`src/rtl/hazard_ctrl.sv`:
```
// hazard_ctrl: pipeline control for the 5-stage core.
// Turns stage status (fetch/data hits, load-use in EX, MEM redirect/halt)
// into the freeze/flush controls of every pipeline latch and the PC enable,
// and tracks data-memory wait and halt drain in a small registered FSM.
// Optional feature macro: HAZARD_PERF_EN adds stall/flush event counters.
module hazard_ctrl #(
    parameter int CNT_W      = 32,
    parameter int HALT_DRAIN = 2
) (
    input  logic       CLK,
    input  logic       RST,
    input  logic       ihit,
    input  logic       dhit,
    input  logic [4:0] id_rs,
    input  logic [4:0] id_rt,
    input  logic       ex_dREN,
    input  logic [4:0] ex_rd,
    input  logic       mem_dREN,
    input  logic       mem_dWEN,
    input  logic       br_taken,
    input  logic       halt_mem,
    output logic       pc_en,
    output logic       fd_freeze,
    output logic       fd_flush,
    output logic       dex_freeze,
    output logic       dex_flush,
    output logic       xm_freeze,
    output logic       xm_flush,
    output logic       mw_freeze,
    output logic       halted
`ifdef HAZARD_PERF_EN
    ,
    output logic [CNT_W-1:0] stall_cnt,
    output logic [CNT_W-1:0] flush_cnt
`endif
);

    typedef enum logic [1:0] {
        ST_RUN   = 2'd0,
        ST_DWAIT = 2'd1,
        ST_DRAIN = 2'd2,
        ST_HALT  = 2'd3
    } state_t;

    // Drain counter load value: HALT_DRAIN-1 leaves exactly HALT_DRAIN DRAIN cycles.
    localparam logic [3:0] DRAIN_INIT = 4'(HALT_DRAIN - 1);

    state_t     state_r;
    logic [3:0] drain_cnt_r;

    logic memwait_s;
    logic loaduse_s;
    logic run_like_s;

    // Hazard detection terms shared by the FSM and the output decode.
    always_comb begin
        memwait_s  = (mem_dREN | mem_dWEN) & ~dhit;
        loaduse_s  = ex_dREN & (ex_rd != 5'd0) & ((ex_rd == id_rs) | (ex_rd == id_rt));
        run_like_s = (state_r == ST_RUN) | (state_r == ST_DWAIT);
    end

    // Control FSM: memory wait tracking, halt capture and drain countdown.
    always_ff @(posedge CLK) begin
        if (RST) begin
            state_r     <= ST_RUN;
            drain_cnt_r <= 4'd0;
        end else begin
            case (state_r)
                ST_RUN, ST_DWAIT: begin
                    if (memwait_s) begin
                        state_r <= ST_DWAIT;
                    end else if (halt_mem) begin
                        state_r     <= ST_DRAIN;
                        drain_cnt_r <= DRAIN_INIT;
                    end else begin
                        state_r <= ST_RUN;
                    end
                end
                ST_DRAIN: begin
                    if (drain_cnt_r == 4'd0) begin
                        state_r <= ST_HALT;
                    end else begin
                        drain_cnt_r <= drain_cnt_r - 4'd1;
                    end
                end
                ST_HALT: begin
                    state_r <= ST_HALT;
                end
                default: begin
                    state_r     <= ST_RUN;
                    drain_cnt_r <= 4'd0;
                end
            endcase
        end
    end

    // Latch control decode; memwait outranks halt, halt outranks branch redirect.
    always_comb begin
        pc_en      = 1'b0;
        fd_freeze  = 1'b0;
        fd_flush   = 1'b0;
        dex_freeze = 1'b0;
        dex_flush  = 1'b0;
        xm_freeze  = 1'b0;
        xm_flush   = 1'b0;
        mw_freeze  = 1'b0;
        halted     = 1'b0;
        if (RST) begin
            fd_flush  = 1'b1;
            dex_flush = 1'b1;
            xm_flush  = 1'b1;
        end else begin
            case (state_r)
                ST_RUN, ST_DWAIT: begin
                    if (memwait_s) begin
                        fd_freeze  = 1'b1;
                        dex_freeze = 1'b1;
                        xm_freeze  = 1'b1;
                        mw_freeze  = 1'b1;
                    end else if (halt_mem || br_taken) begin
                        pc_en     = br_taken & ~halt_mem;
                        fd_flush  = 1'b1;
                        dex_flush = 1'b1;
                        xm_flush  = 1'b1;
                    end else if (loaduse_s) begin
                        fd_freeze = 1'b1;
                        dex_flush = 1'b1;
                    end else if (!ihit) begin
                        fd_flush = 1'b1;
                    end else begin
                        pc_en = 1'b1;
                    end
                end
                ST_DRAIN: begin
                    fd_flush  = 1'b1;
                    dex_flush = 1'b1;
                    xm_flush  = 1'b1;
                end
                ST_HALT: begin
                    halted     = 1'b1;
                    fd_freeze  = 1'b1;
                    dex_freeze = 1'b1;
                    xm_freeze  = 1'b1;
                    mw_freeze  = 1'b1;
                end
                default: begin
                    fd_flush  = 1'b1;
                    dex_flush = 1'b1;
                    xm_flush  = 1'b1;
                end
            endcase
        end
    end

`ifdef HAZARD_PERF_EN
    logic stall_ev_s;
    logic flush_ev_s;

    // Performance events: front-end stall cycles and taken redirects.
    always_comb begin
        stall_ev_s = ~RST & run_like_s & ~pc_en;
        flush_ev_s = ~RST & run_like_s & ~memwait_s & ~halt_mem & br_taken;
    end

    // Saturating event counters.
    always_ff @(posedge CLK) begin
        if (RST) begin
            stall_cnt <= {CNT_W{1'b0}};
            flush_cnt <= {CNT_W{1'b0}};
        end else begin
            if (stall_ev_s && (stall_cnt != {CNT_W{1'b1}})) begin
                stall_cnt <= stall_cnt + {{(CNT_W-1){1'b0}}, 1'b1};
            end else begin
                stall_cnt <= stall_cnt;
            end
            if (flush_ev_s && (flush_cnt != {CNT_W{1'b1}})) begin
                flush_cnt <= flush_cnt + {{(CNT_W-1){1'b0}}, 1'b1};
            end else begin
                flush_cnt <= flush_cnt;
            end
        end
    end
`endif

endmodule

```
`config.mk`:
```
export PLATFORM = ihp-sg13g2
export DESIGN_NAME = hazard_ctrl
export DESIGN_NICKNAME = d
export VERILOG_FILES = /design/src/rtl/hazard_ctrl.sv
export SDC_FILE = /design/constraint.sdc
export NUM_CORES = 1
export LEC_CHECK = 0
export BUFFER_PORTS_ARGS = -buffer_cell sg13g2_buf_2
export CORE_AREA = 20 20 83 86
export DETAILED_ROUTE_END_ITERATION = 10
export DIE_AREA = 0 0 103 106
export SLEW_MARGIN = 30
export SYNTH_ARGS = -nofsm -noshare
export SYNTH_HDL_FRONTEND = slang
export SYNTH_SLANG_ARGS = --single-unit
export TNS_END_PERCENT = 30
```
`constraint.sdc`:
```
create_clock -name CLK -period 0.9 [get_ports CLK]
set_input_delay 0.045 -clock CLK [delete_from_list [all_inputs] [get_ports CLK]]
set_output_delay 0.045 -clock CLK [all_outputs]
set_load 0.02 [all_outputs]
```
### Yosys cells after proc, flatten, opt, wreduce, memory -nomap -nowiden

Cells that the tools add are included.

* register bits after elaboration: 6
* input port bits: 24
* output and inout port bits: 9

* $add $sub $neg: 1
* equal/unequal tests: 9
* multiplexer cells: 38
* bitwise gates (word level): 8
* reductions and logical operators: 7

Operators with widths (count)
* $mux W1: 25
* $mux W4: 3
* $eq A5 B5 Y1: 2
* $pmux W1 S2: 5
* $ne A2 B2 Y1 const B: 4
* $pmux W4 S2: 1
* $mux W2: 3
* $pmux W2 S3: 1
* $reduce_bool A5 Y1: 1
* $and A1 B1 Y1: 4
* $eq A2 B2 Y1 const B: 2
* $logic_not A4 Y1: 1
* $reduce_and A4 Y1: 1
* $sub A4 B1 Y4 const B: 1
* $eq A2 B1 Y1 const B: 1
* $logic_not A2 Y1: 1
* $not A1 Y1: 2
* $or A1 B1 Y1: 2
* $reduce_bool A2 Y1: 1
* $reduce_or A2 Y1: 1
* $logic_or A1 B1 Y1: 1

### Logic depth before layout (Yosys ltp)

Gate-level depths: netlist of run 1.

* depth in word-level cells: 8
* mapped depth: 5
* gate-level depth less buffers: 5

### Worst setup path before layout of run 1

Ideal clock, no wire load.

* kind: register to output
* start: register state_r[1]
* end: output port fd_freeze
* arrival time: 0.766 ns
* data required time: 0.855 ns
* slack: 0.089 ns
* cell stages (with the launch flop): 5
* buffers on the path: 0
* cell sequence: dfrbpq_1 -> nor2b_2 -> nor4_1 -> inv_1 -> o21ai_1

* cells in the longest elaborated chain, start to end: 4

RTL lines
* from (decl): RTL line 48 `state_t state_r;`
* from (signal assigned): RTL line 65 `state_r <= ST_RUN;`
* from (signal assigned): RTL line 71 `state_r <= ST_DWAIT;`
* from (signal assigned): RTL line 73 `state_r <= ST_DRAIN;`
* $eq A2 B1 Y1 / $logic_not A2 Y1 (equally long branches): RTL line 113 `case (state_r)`
* $reduce_or A2 Y1: RTL line 113
* $pmux W1 S2 (*): RTL line 113
* $mux W1 (*): RTL line 108 `if (RST) begin`
* to (decl): RTL line 23 `output logic fd_freeze,`

Every way passes the cells marked *; elsewhere a longest branch is shown, timed or not.

### Worst setup path in the final report of run 1

* start: register state_r[1]
* end: output port dex_freeze

* cells in the longest elaborated chain, start to end: 4

RTL lines
* $eq A2 B1 Y1 / $logic_not A2 Y1 (equally long branches): RTL line 113
* $reduce_or A2 Y1: RTL line 113
* $pmux W1 S2 (*): RTL line 113
* $mux W1 (*): RTL line 108
* to (decl): RTL line 25 `output logic dex_freeze,`

Marked as above.

==> results of run 1 <==
## kinds of logic after synthesis
kind of cell,Yosys count,share of synthesized area
DFF,6,0.303
xor gates and xnor gates,10,0.150
other,1,0.00749
buffers and inverters,9,0.0730
and+or+nand+nor,30,0.294
AOI/OAI and AO/OA,17,0.172
## power by group through the flow
stage          registers (mW)  clock network, mW  logic (mW)
2_1_floorplan           0.389                  0       0.109
4_1_cts                 0.386              0.127       0.202
5_1_grt                 0.388              0.141       0.235
3_3_place_gp            0.389                  0       0.184
6_report                0.387              0.121       0.217
3_5_place_dp            0.390                  0       0.187
## routing by layer
metal	global-route usage	wire length (um)
Metal5	0	0
Metal3	0.0464	964
Metal2	0.0966	1660
Metal4	0	29
## final timing paths
path | start | end | slack (ps) | cells after the start
worst max register to register | state_r[1] | drain_cnt_r[2] | -20 | 6
worst min-delay path | halt_mem | drain_cnt_r[3] | 120 | 2
worst max-delay path | state_r[1] | dex_freeze | -40 | 6
worst min register to register | drain_cnt_r[3] | drain_cnt_r[3] | 290 | 2
## flip-flops by register name, summed over array words and instances, names as in the netlist
| name | flops |
|---|---|
| drain_cnt_r | 4 |
| state_r | 2 |
## repair_timing
item                                    in CTS  in global routing
hold endpoints to repair                     0                  0
pin swaps                                    3                  4
resized for setup                            8                  4
setup buffers                                4                  2
cloned                                       0                  0
endpoints found under the setup margin       7                 10
## layout by cell type (no fill, tap or decap), drive strengths merged
cell type	count
a21oi	9
a221oi	1
a22oi	1
and2	2
buf	46
dfrbpq	6
inv	6
nand2	4
nand2b	2
nand3	2
nor2	8
nor2b	2
nor3	4
nor4	2
o21ai	6
or2	3
or4	1
tiehi	6
xor2	10
## per-stage QoR
| stage | area, um^2 | TNS (ps) |
|---|---|---|
| 6_report | 1440 | -164 |
| 5_1_grt | 1440 | -714 |
| 4_1_cts | 1390 | -111 |
| 3_5_place_dp | 1290 | 0 |
| 3_3_place_gp | 1290 | 0 |
| 2_1_floorplan | 1010 | 0 |
## final cells by class
cell class / instances / share of cell area
clock buffers: 3 / 0.0189
inverters: 6 / 0.0252
multi-input cells: 57 / 0.429
flip-flops and latches: 6 / 0.205
tie cells: 6 / 0.0302
repair buffers: 43 / 0.291
## synth_stat cells
cell type	count
buf_8	1
nor2_1	8
nand2_2	1
inv_1	6
tiehi	1
nand3_1	2
nor4_1	2
buf_1	2
a21oi_2	1
nor2b_2	2
a21oi_1	8
or4_1	1
dfrbpq_1	6
nand2_1	3
xor2_1	10
or2_1	3
nor3_2	2
a22oi_1	1
nand2b_1	2
and2_1	2
a221oi_1	1
o21ai_1	6
nor3_1	2
==> flow_summary_export.csv, run 1 <==
group,metric,value,unit
power,p_int,0.555,mW
logic_synthesis,synth-seq-cells,6,
final_layout,n_fill_cell,259,
worst_setup_path,cp-start-kind,"register",
floorplanning,die-area,10900,um^2
timing,setup_viol,7,
global_route,grt_antenna_before_repair,0,
worst_setup_path,worst_path_most_repeated_cell,"buf_2",
route,drc,0,
placement,portBuffers,32,
logic_synthesis,synth_area_leaders,"dfrbpq_1, xor2_1, a21oi_1",
floorplanning,ioPinCount,33,
logic_synthesis,netlist_instances,73,
floorplanning,n_tap_cell,0,
clocking,cts.sinks,6,
timing,fin_crit,944,ps
run_status,violations,"setup timing",
timing,rsz0062_at_grt,"true",
timing,worstMarginPinSlew,195,ps
final_layout,postLayoutCoreUtil,0.382,
power,power_frac_clock,0.167,
route,detail_route.vias_per_cell,5.02,
logic_synthesis,yosysTopAreaCell,"dfrbpq_1",
timing,hold_viol,0,
power,finalPower,0.725,mW
logic_synthesis,syn_area,969,um^2
route,ant_nets,0,
power,seq_power_share,0.534,
worst_hold_path,hold_class,"primary input to register",
placement,hpwl,2230,um
floorplanning,start_util,0.257,
floorplanning,die_w,103,um
final_layout,areaGrowthSynthToFinish,48.7,%
logic_synthesis,ys_warn_count,1,
worst_setup_path,crit_path_end_kind,"output pin",
power,p_leak,151,nW
clocking,clock_latency,140,ps
global_route,grt_start_max_net_pins,8,
timing,fmax,1060,MHz
clocking,cts-buffers-inserted,3,
logic_synthesis,avgSynthCellArea,13.3,um^2
clocking,htree_levels,1,
worst_setup_path,crit_fanout,5,
clocking,root_buffer,"buf_2",
route,drt_wl_total,2660,um
power,combPwrFrac,0.299,
final_layout,seq_area,296,um^2
run_status,outcome,"finished with violations",
worst_setup_path,crit_buf_inv,4,
timing,fin_crit_sh,1.05,
floorplanning,core_area,3770,um^2
worst_setup_path,critPathArrivalTime,900,ps
timing,slew_violations,0,
route,wire_per_inst,21.9,um
placement,dp.cells,112,
global_route,grt-ovfl-total,0,
clocking,clk_pin_slew,40,ps
worst_setup_path,crit_path_top_delay_cell,"dfrbpq_2",
worst_setup_path,max_stage_delay,190,ps
final_layout,drive_gt1_frac,0.413,
logic_synthesis,seq_area_frac_synth,0.303,
timing,setup_slack,-43.5,ps
clocking,clockBufferDepth,2,
placement,place.gp.congestion,0.495,
power,swShare,0.234,
global_route,first_global_vias,601,
timing,fin_hold_ws,117,ps
final_layout,finalNonFillerCells,121,
timing,drv_fanout,0,
route,drt_iter0_drc,29,
global_route,grt_pass1_wl,3940,um
final_layout,final_nets,147,
logic_synthesis,synth_cell_type_count,23,
timing,maxSlewHeadroom,0.922,
floorplanning,dieHeight,106,um
worst_setup_path,critPathKind,"register to output pin",
logic_synthesis,yosysTopAreaCellShare,0.303,
clocking,tritoncts,"done",
global_route,grt_util_all_layers,0.0338,
floorplanning,rows,16,
flow_run,maxCapViolCount,0,
placement,post-place-ws,44.1,ps
power,power_density,503,nW/um^2
final_layout,multi_input_area,619,um^2
clocking,cts_hold_buf,0,
power,peakVddDrop,4.86,mV
worst_setup_path,critPathRequiredTime,850,ps
worst_setup_path,cp_cell_sequence,"buf_2 -> inv_2 -> nand3_1 -> a21oi_2 -> buf_2 -> buf_2",
timing,fin_skew,1.06,ps
route,firstDrtPassIters,4,
route,vias,608,
final_layout,antenna_cells,0,
power,power.switching,0.170,mW
worst_setup_path,crit_family,"buffers and inverters",
(Power assumes the default switching activity.)
==> run 2, diff against run 1 <==
--- a/config.mk
+++ b/config.mk
@@ -9,7 +9,7 @@
 export CORE_AREA = 20 20 83 86
 export DETAILED_ROUTE_END_ITERATION = 10
 export DIE_AREA = 0 0 103 106
-export SLEW_MARGIN = 30
+export SLEW_MARGIN = 20
 export SYNTH_ARGS = -nofsm -noshare
 export SYNTH_HDL_FRONTEND = slang
 export SYNTH_SLANG_ARGS = --single-unit
==> constraint.sdc (replaced) <==
create_clock -name CLK -period 1.08 [get_ports CLK]
set_input_delay 0.108 -clock CLK [delete_from_list [all_inputs] [get_ports CLK]]
set_output_delay 0.108 -clock CLK [all_outputs]
set_load 0.02 [all_outputs]
==> flow_summary_export.csv, run 2 (synthesis results as in run 1) <==
group,metric,value,unit
run_status,outcome,"finished clean",
global_route,first_global_vias,620,
worst_setup_path,crit_fanout,4,
floorplanning,die_w,103,um
final_layout,areaGrowthSynthToFinish,39.1,%
clocking,cts-buffers-inserted,3,
final_layout,layout_common_cells,"buf_2, xor2_1, nor2_1",
floorplanning,start_util,0.257,
clocking,cts_hold_buf,0,
route,route.metal4.wl,42,um
route,wire_per_inst,22.4,um
worst_setup_path,cp-start-kind,"register",
worst_setup_path,r2r-start,"state_r[1]",
timing,setup_viol,0,
floorplanning,ioPinCount,33,
clocking,cts.sinks,6,
worst_hold_path,hold_class,"primary input to register",
final_layout,n_fill_cell,265,
worst_setup_path,crit_end,"fd_flush",
final_layout,postLayoutCoreUtil,0.357,
global_route,grt_util_all_layers,0.0330,
route,drc,0,
power,finalPower,0.589,mW
global_route,grt_antenna_before_repair,0,
route,ant_nets,0,
final_layout,multi_input_area,613,um^2
placement,portBuffers,32,
route,drt_wl_total,2600,um
placement,placed_area,1270,um^2
floorplanning,rows,16,
final_layout,seq_area,296,um^2
worst_setup_path,crit_path_end_kind,"output pin",
worst_setup_path,reg2reg_depth,6,
final_layout,drive_gt1_frac,0.388,
floorplanning,die-area,10900,um^2
timing,fin_crit_sh,0.933,
timing,maxSlewHeadroom,0.926,
final_layout,top_regs,"drain_cnt_r x4, state_r x2",
final_layout,antenna_cells,0,
worst_setup_path,critPathLaunch,"state_r[1]",
floorplanning,dieHeight,106,um
timing,fin_skew,3.36,ps
clocking,clock_latency,140,ps
route,wl_metal2,1550,um
route,drt_iter0_drc,34,
final_layout,largest_reg_flops,4,
worst_setup_path,crit_path_top_delay_cell,"dfrbpq_2",
placement,place.gp.congestion,0.496,
final_layout,finalNonFillerCells,116,
timing,fmax,993,MHz
timing,fin_tns_setup,0,ps
route,vias,601,
clocking,clk_pin_slew,40,ps
placement,hpwl,2260,um
worst_setup_path,rr_endpoint,"drain_cnt_r[2]",
final_layout,regMostFlops,"drain_cnt_r",
clocking,root_buffer,"buf_2",
worst_setup_path,worst_path_most_repeated_cell,"buf_2",
clocking,htree_levels,1,
worst_setup_path,critPathKind,"register to output pin",
power,power_density,437,nW/um^2
clocking,tritoncts,"done",
timing,hold_viol,0,
flow_run,maxCapViolCount,0,
worst_setup_path,cp_cell_sequence,"nor2b_2 -> nor4_2 -> buf_2 -> buf_1 -> a21oi_1 -> buf_2",
floorplanning,core_area,3770,um^2
worst_setup_path,critPathArrivalTime,900,ps
route,firstDrtPassIters,4,
floorplanning,n_tap_cell,0,
final_layout,final_nets,142,
power,p_leak,155,nW
timing,slew_violations,0,
final_layout,layout_commonest_cell,"buf_2",
power,peakVddDrop,2.34,mV
worst_setup_path,critPathRequiredTime,970,ps
global_route,grt_pass1_wl,3900,um
worst_setup_path,r2r_setup_slack,140,ps
global_route,grt_start_max_net_pins,8,
placement,dp.cells,109,
timing,worstMarginPinSlew,186,ps
global_route,grt-ovfl-total,0,
timing,drv_fanout,0,
final_layout,stdcell_area,1350,um^2
clocking,clockBufferDepth,2,
worst_setup_path,max_stage_delay,200,ps
route,detail_route.vias_per_cell,5.18,
route,wl_metal3,1000,um
timing,fin_crit,1010,ps
run 2: cell types whose count changed in the layout (fill, tap and decap cells not counted), sizes merged:
| cell | delta |
|---|---|
| buf | -5 |
run 2: repair_timing:
action,4_1_cts,5_1_grt
resized for setup,2,2
setup buffers,0,4
setup endpoints to repair,1,1
pin swaps,0,2
run 2: layout make-up:
cell class | count | share of cell area
Clock buffer | 3 | 0.0202
Inverter | 6 | 0.0242
Multi-Input combinational cell | 57 | 0.455
Sequential cell | 6 | 0.219
Tie cell | 6 | 0.0323
Timing Repair Buffer | 38 | 0.249
run 2: power breakdown:
part	total [mW]	switching [mW]	internal (mW)
clock network	0.108	0.0534	0.0547
registers	0.323	0.00684	0.316
logic	0.157	0.0822	0.0752
total	0.589	0.142	0.446
run 2: through the flow:
stage,setup slack (ps),hold slack (ps)
floorplan,206,188
global placement,122,272
detailed placement,103,277
CTS,0.622,167
global route,-9.80,175
finish,72.9,170
run 2: worst min path at each step:
stage,startpoint,end,slack [ps],cells after the start
after CTS,halt_mem,drain_cnt_r[3],170,2
after global routing,halt_mem,drain_cnt_r[3],170,2
after detailed placement,drain_cnt_r[3],drain_cnt_r[3],280,2
final,halt_mem,drain_cnt_r[3],170,2
after floorplan,halt_mem,drain_cnt_r[3],190,1
after global placement,drain_cnt_r[3],drain_cnt_r[3],270,2
run 2: critical path: cells and delay by family, from the launching register on:
| kind | cells | cell delay (ps) |
|---|---|---|
| buf+inv | 3 | 300 |
| compound gates | 1 | 60 |
| simple gates | 2 | 210 |
| flops | 1 | 200 |
run 2: per-layer routing:
metal,global-route usage,part of all wire
Metal2,0.0933,0.60
Metal3,0.0461,0.39
Metal4,0,0.016
Metal5,0,0
==> run 3, diff against run 2 <==
--- a/config.mk
+++ b/config.mk
@@ -5,10 +5,13 @@
 export SDC_FILE = /design/constraint.sdc
 export NUM_CORES = 1
 export LEC_CHECK = 0
+export ABC_AREA = 1
 export BUFFER_PORTS_ARGS = -buffer_cell sg13g2_buf_2
 export CORE_AREA = 20 20 83 86
 export DETAILED_ROUTE_END_ITERATION = 10
 export DIE_AREA = 0 0 103 106
+export PLACE_DENSITY_LB_ADDON = 0.15
+export SETUP_SLACK_MARGIN = 0.3
 export SLEW_MARGIN = 20
 export SYNTH_ARGS = -nofsm -noshare
 export SYNTH_HDL_FRONTEND = slang
==> flow_summary_export.csv, run 3 <==
group,metric,value,unit
run_status,outcome,"finished clean",
final_layout,largest_reg_flops,4,
worst_setup_path,cp-start-kind,"register",
global_route,grt_util_all_layers,0.0336,
logic_synthesis,synth_cell_type_count,19,
final_layout,regMostFlops,"drain_cnt_r",
clocking,clock_latency,150,ps
timing,hold_viol,0,
logic_synthesis,netlist_instances,81,
final_layout,antenna_cells,0,
logic_synthesis,synth_compound_area_frac,0.140,
timing,fin_tns_setup,0,ps
floorplanning,rows,16,
worst_setup_path,reg2reg_depth,9,
logic_synthesis,synth_common_cells,"nand2_1, inv_1, a21oi_1, xnor2_1",
floorplanning,start_util,0.257,
power,finalPower,0.629,mW
route,drt_iter0_drc,36,
clocking,cts-buffers-inserted,3,
worst_setup_path,r2r-start,"state_r[1]",
final_layout,areaGrowthSynthToFinish,53.5,%
route,firstDrtPassIters,4,
route,detail_route.vias_per_cell,4.68,
global_route,first_global_vias,647,
placement,portBuffers,32,
worst_hold_path,hold_start,"RST",
route,ant_nets,0,
power,power_density,422,nW/um^2
final_layout,layout_common_cells,"buf_2, nand2_1, buf_1",
timing,drv_fanout,0,
logic_synthesis,synthSimpleGateAreaFrac,0.277,
worst_hold_path,holdPathEnd,"drain_cnt_r[1]",
power,peakVddDrop,2.95,mV
timing,slew_violations,0,
final_layout,layout_commonest_cell,"buf_2",
floorplanning,core_area,3770,um^2
floorplanning,dieHeight,106,um
floorplanning,n_tap_cell,0,
logic_synthesis,ys_warn_count,1,
timing,maxSlewHeadroom,0.946,
placement,place.gp.congestion,0.524,
route,drt_wl_total,2550,um
final_layout,stdcell_area,1490,um^2
logic_synthesis,yosysTopAreaCellShare,0.303,
worst_hold_path,hold_class,"primary input to register",
timing,worstMarginPinSlew,137,ps
clocking,clk_pin_slew,40,ps
global_route,grt_antenna_before_repair,0,
logic_synthesis,muxShareOfSynthArea,0,
timing,fmax,979,MHz
flow_run,maxCapViolCount,0,
final_layout,finalNonFillerCells,133,
logic_synthesis,yosysMostFrequentCell,"nand2_1",
timing,setup_viol,0,
final_layout,top_regs,"drain_cnt_r x4, state_r x2",
timing,rsz0062_at_grt,"true",
worst_setup_path,crit_fanout,5,
global_route,grt-ovfl-total,0,
route,vias,622,
placement,placed_area,1300,um^2
worst_setup_path,critPathKind,"register to register",
logic_synthesis,seq_area_frac_synth,0.303,
route,drc,0,
worst_setup_path,critPathRequiredTime,1100,ps
logic_synthesis,synth_area_leaders,"dfrbpq_1, nand2_1, xnor2_1",
floorplanning,die_w,103,um
clocking,clockBufferDepth,2,
floorplanning,die-area,10900,um^2
logic_synthesis,ys.flop_type,"dfrbpq_1",
clocking,root_buffer,"buf_2",
placement,dp.cells,117,
logic_synthesis,synth_comb_area_leader,"simple AND/OR/NAND/NOR gates",
logic_synthesis,avgSynthCellArea,12.0,um^2
worst_setup_path,crit_path_end_kind,"register",
power,p_leak,149,nW
timing,fin_crit,1020,ps
clocking,tritoncts,"done",
final_layout,final_nets,158,
worst_setup_path,critPathArrivalTime,1040,ps
global_route,grt_pass1_wl,3910,um
clocking,cts_hold_buf,0,
logic_synthesis,synth-seq-cells,6,
timing,fin_skew,0.996,ps
logic_synthesis,synth_xor_area_frac,0.164,
placement,hpwl,2160,um
worst_setup_path,r2r_setup_slack,60,ps
timing,fin_crit_sh,0.946,
logic_synthesis,syn_area,971,um^2
final_layout,drive_gt1_frac,0.421,
clocking,cts.sinks,6,
clocking,htree_levels,1,
logic_synthesis,yosysTopAreaCell,"dfrbpq_1",
worst_setup_path,rr_endpoint,"drain_cnt_r[1]",
global_route,grt_start_max_net_pins,7,
floorplanning,ioPinCount,33,
worst_hold_path,hold_depth,2,
route,wire_per_inst,19.2,um
run 3: cells by family (layout without fill, tap and decap cells):
| family | after synthesis | count (layout) |
|---|---|---|
| simple gates | 32 | 32 |
| xor+xnor | 11 | 11 |
| buf+inv | 16 | 63 |
| flops | 6 | 6 |
| other cells | 1 | 6 |
| compound gates | 15 | 15 |
run 3: how the worst max path moves through the flow:
stage               slack, ps      startpoint              to  cells past startpoint
floorplan                 200  drain_cnt_r[0]  drain_cnt_r[1]                      7
global placement          100            dhit       fd_freeze                      9
detailed placement         90  drain_cnt_r[1]  drain_cnt_r[0]                      6
CTS                        70  drain_cnt_r[1]  drain_cnt_r[0]                      6
global route               -7      state_r[1]  drain_cnt_r[1]                      9
finish                     60      state_r[1]  drain_cnt_r[1]                      9
run 3: metrics by stage:
| step | utilization | hold slack (ps) | worst slack (ps) |
|---|---|---|---|
| after CTS | 0.374 | 112 | 68.1 |
| after global placement | 0.345 | 271 | 104 |
| after floorplan | - | 161 | 204 |
| final | 0.395 | 118 | 58.3 |
| after global routing | 0.395 | 110 | -6.51 |
| after detailed placement | 0.345 | 268 | 90.9 |
run 3: what timing repair did:
item / in CTS / in global routing
cloned: 0 / 0
pin swaps: 3 / 3
resized for setup: 5 / 6
setup endpoints to repair: 13 / 13
hold endpoints to repair: 0 / 0
setup buffers: 6 / 6
run 3: worst max-delay path, stage by stage (launching register included):
cell      delay (ps)
dfrbpq_2         200
inv_4             30
nor2_2            70
buf_1            110
o21ai_1           80
o21ai_1           60
buf_4            140
buf_1             70
nand3_1           70
a21oi_1           70
run 3: cell type report:
class                   count  area, um^2
repair buffers             45         432
fillers                   265        2280
multi-input cells          58         582
clock buffers               4        34.5
tie cells                   6        43.5
flip-flops and latches      6         301
inverters                  14        96.2
run 3: metal layers:
metal,global-route usage,vias up,routed length (um)
Metal5,0,-,0
Metal4,0,0,36
Metal3,0.0490,4,1110
Metal2,0.0920,262,1400
Metal1,-,356,-
run 3: power by group:
group | total, mW | internal [mW] | switching, mW
clock | 0.117 | 0.0649 | 0.0517
combinational | 0.189 | 0.0938 | 0.0953
sequential | 0.323 | 0.317 | 0.00615
total | 0.629 | 0.476 | 0.153
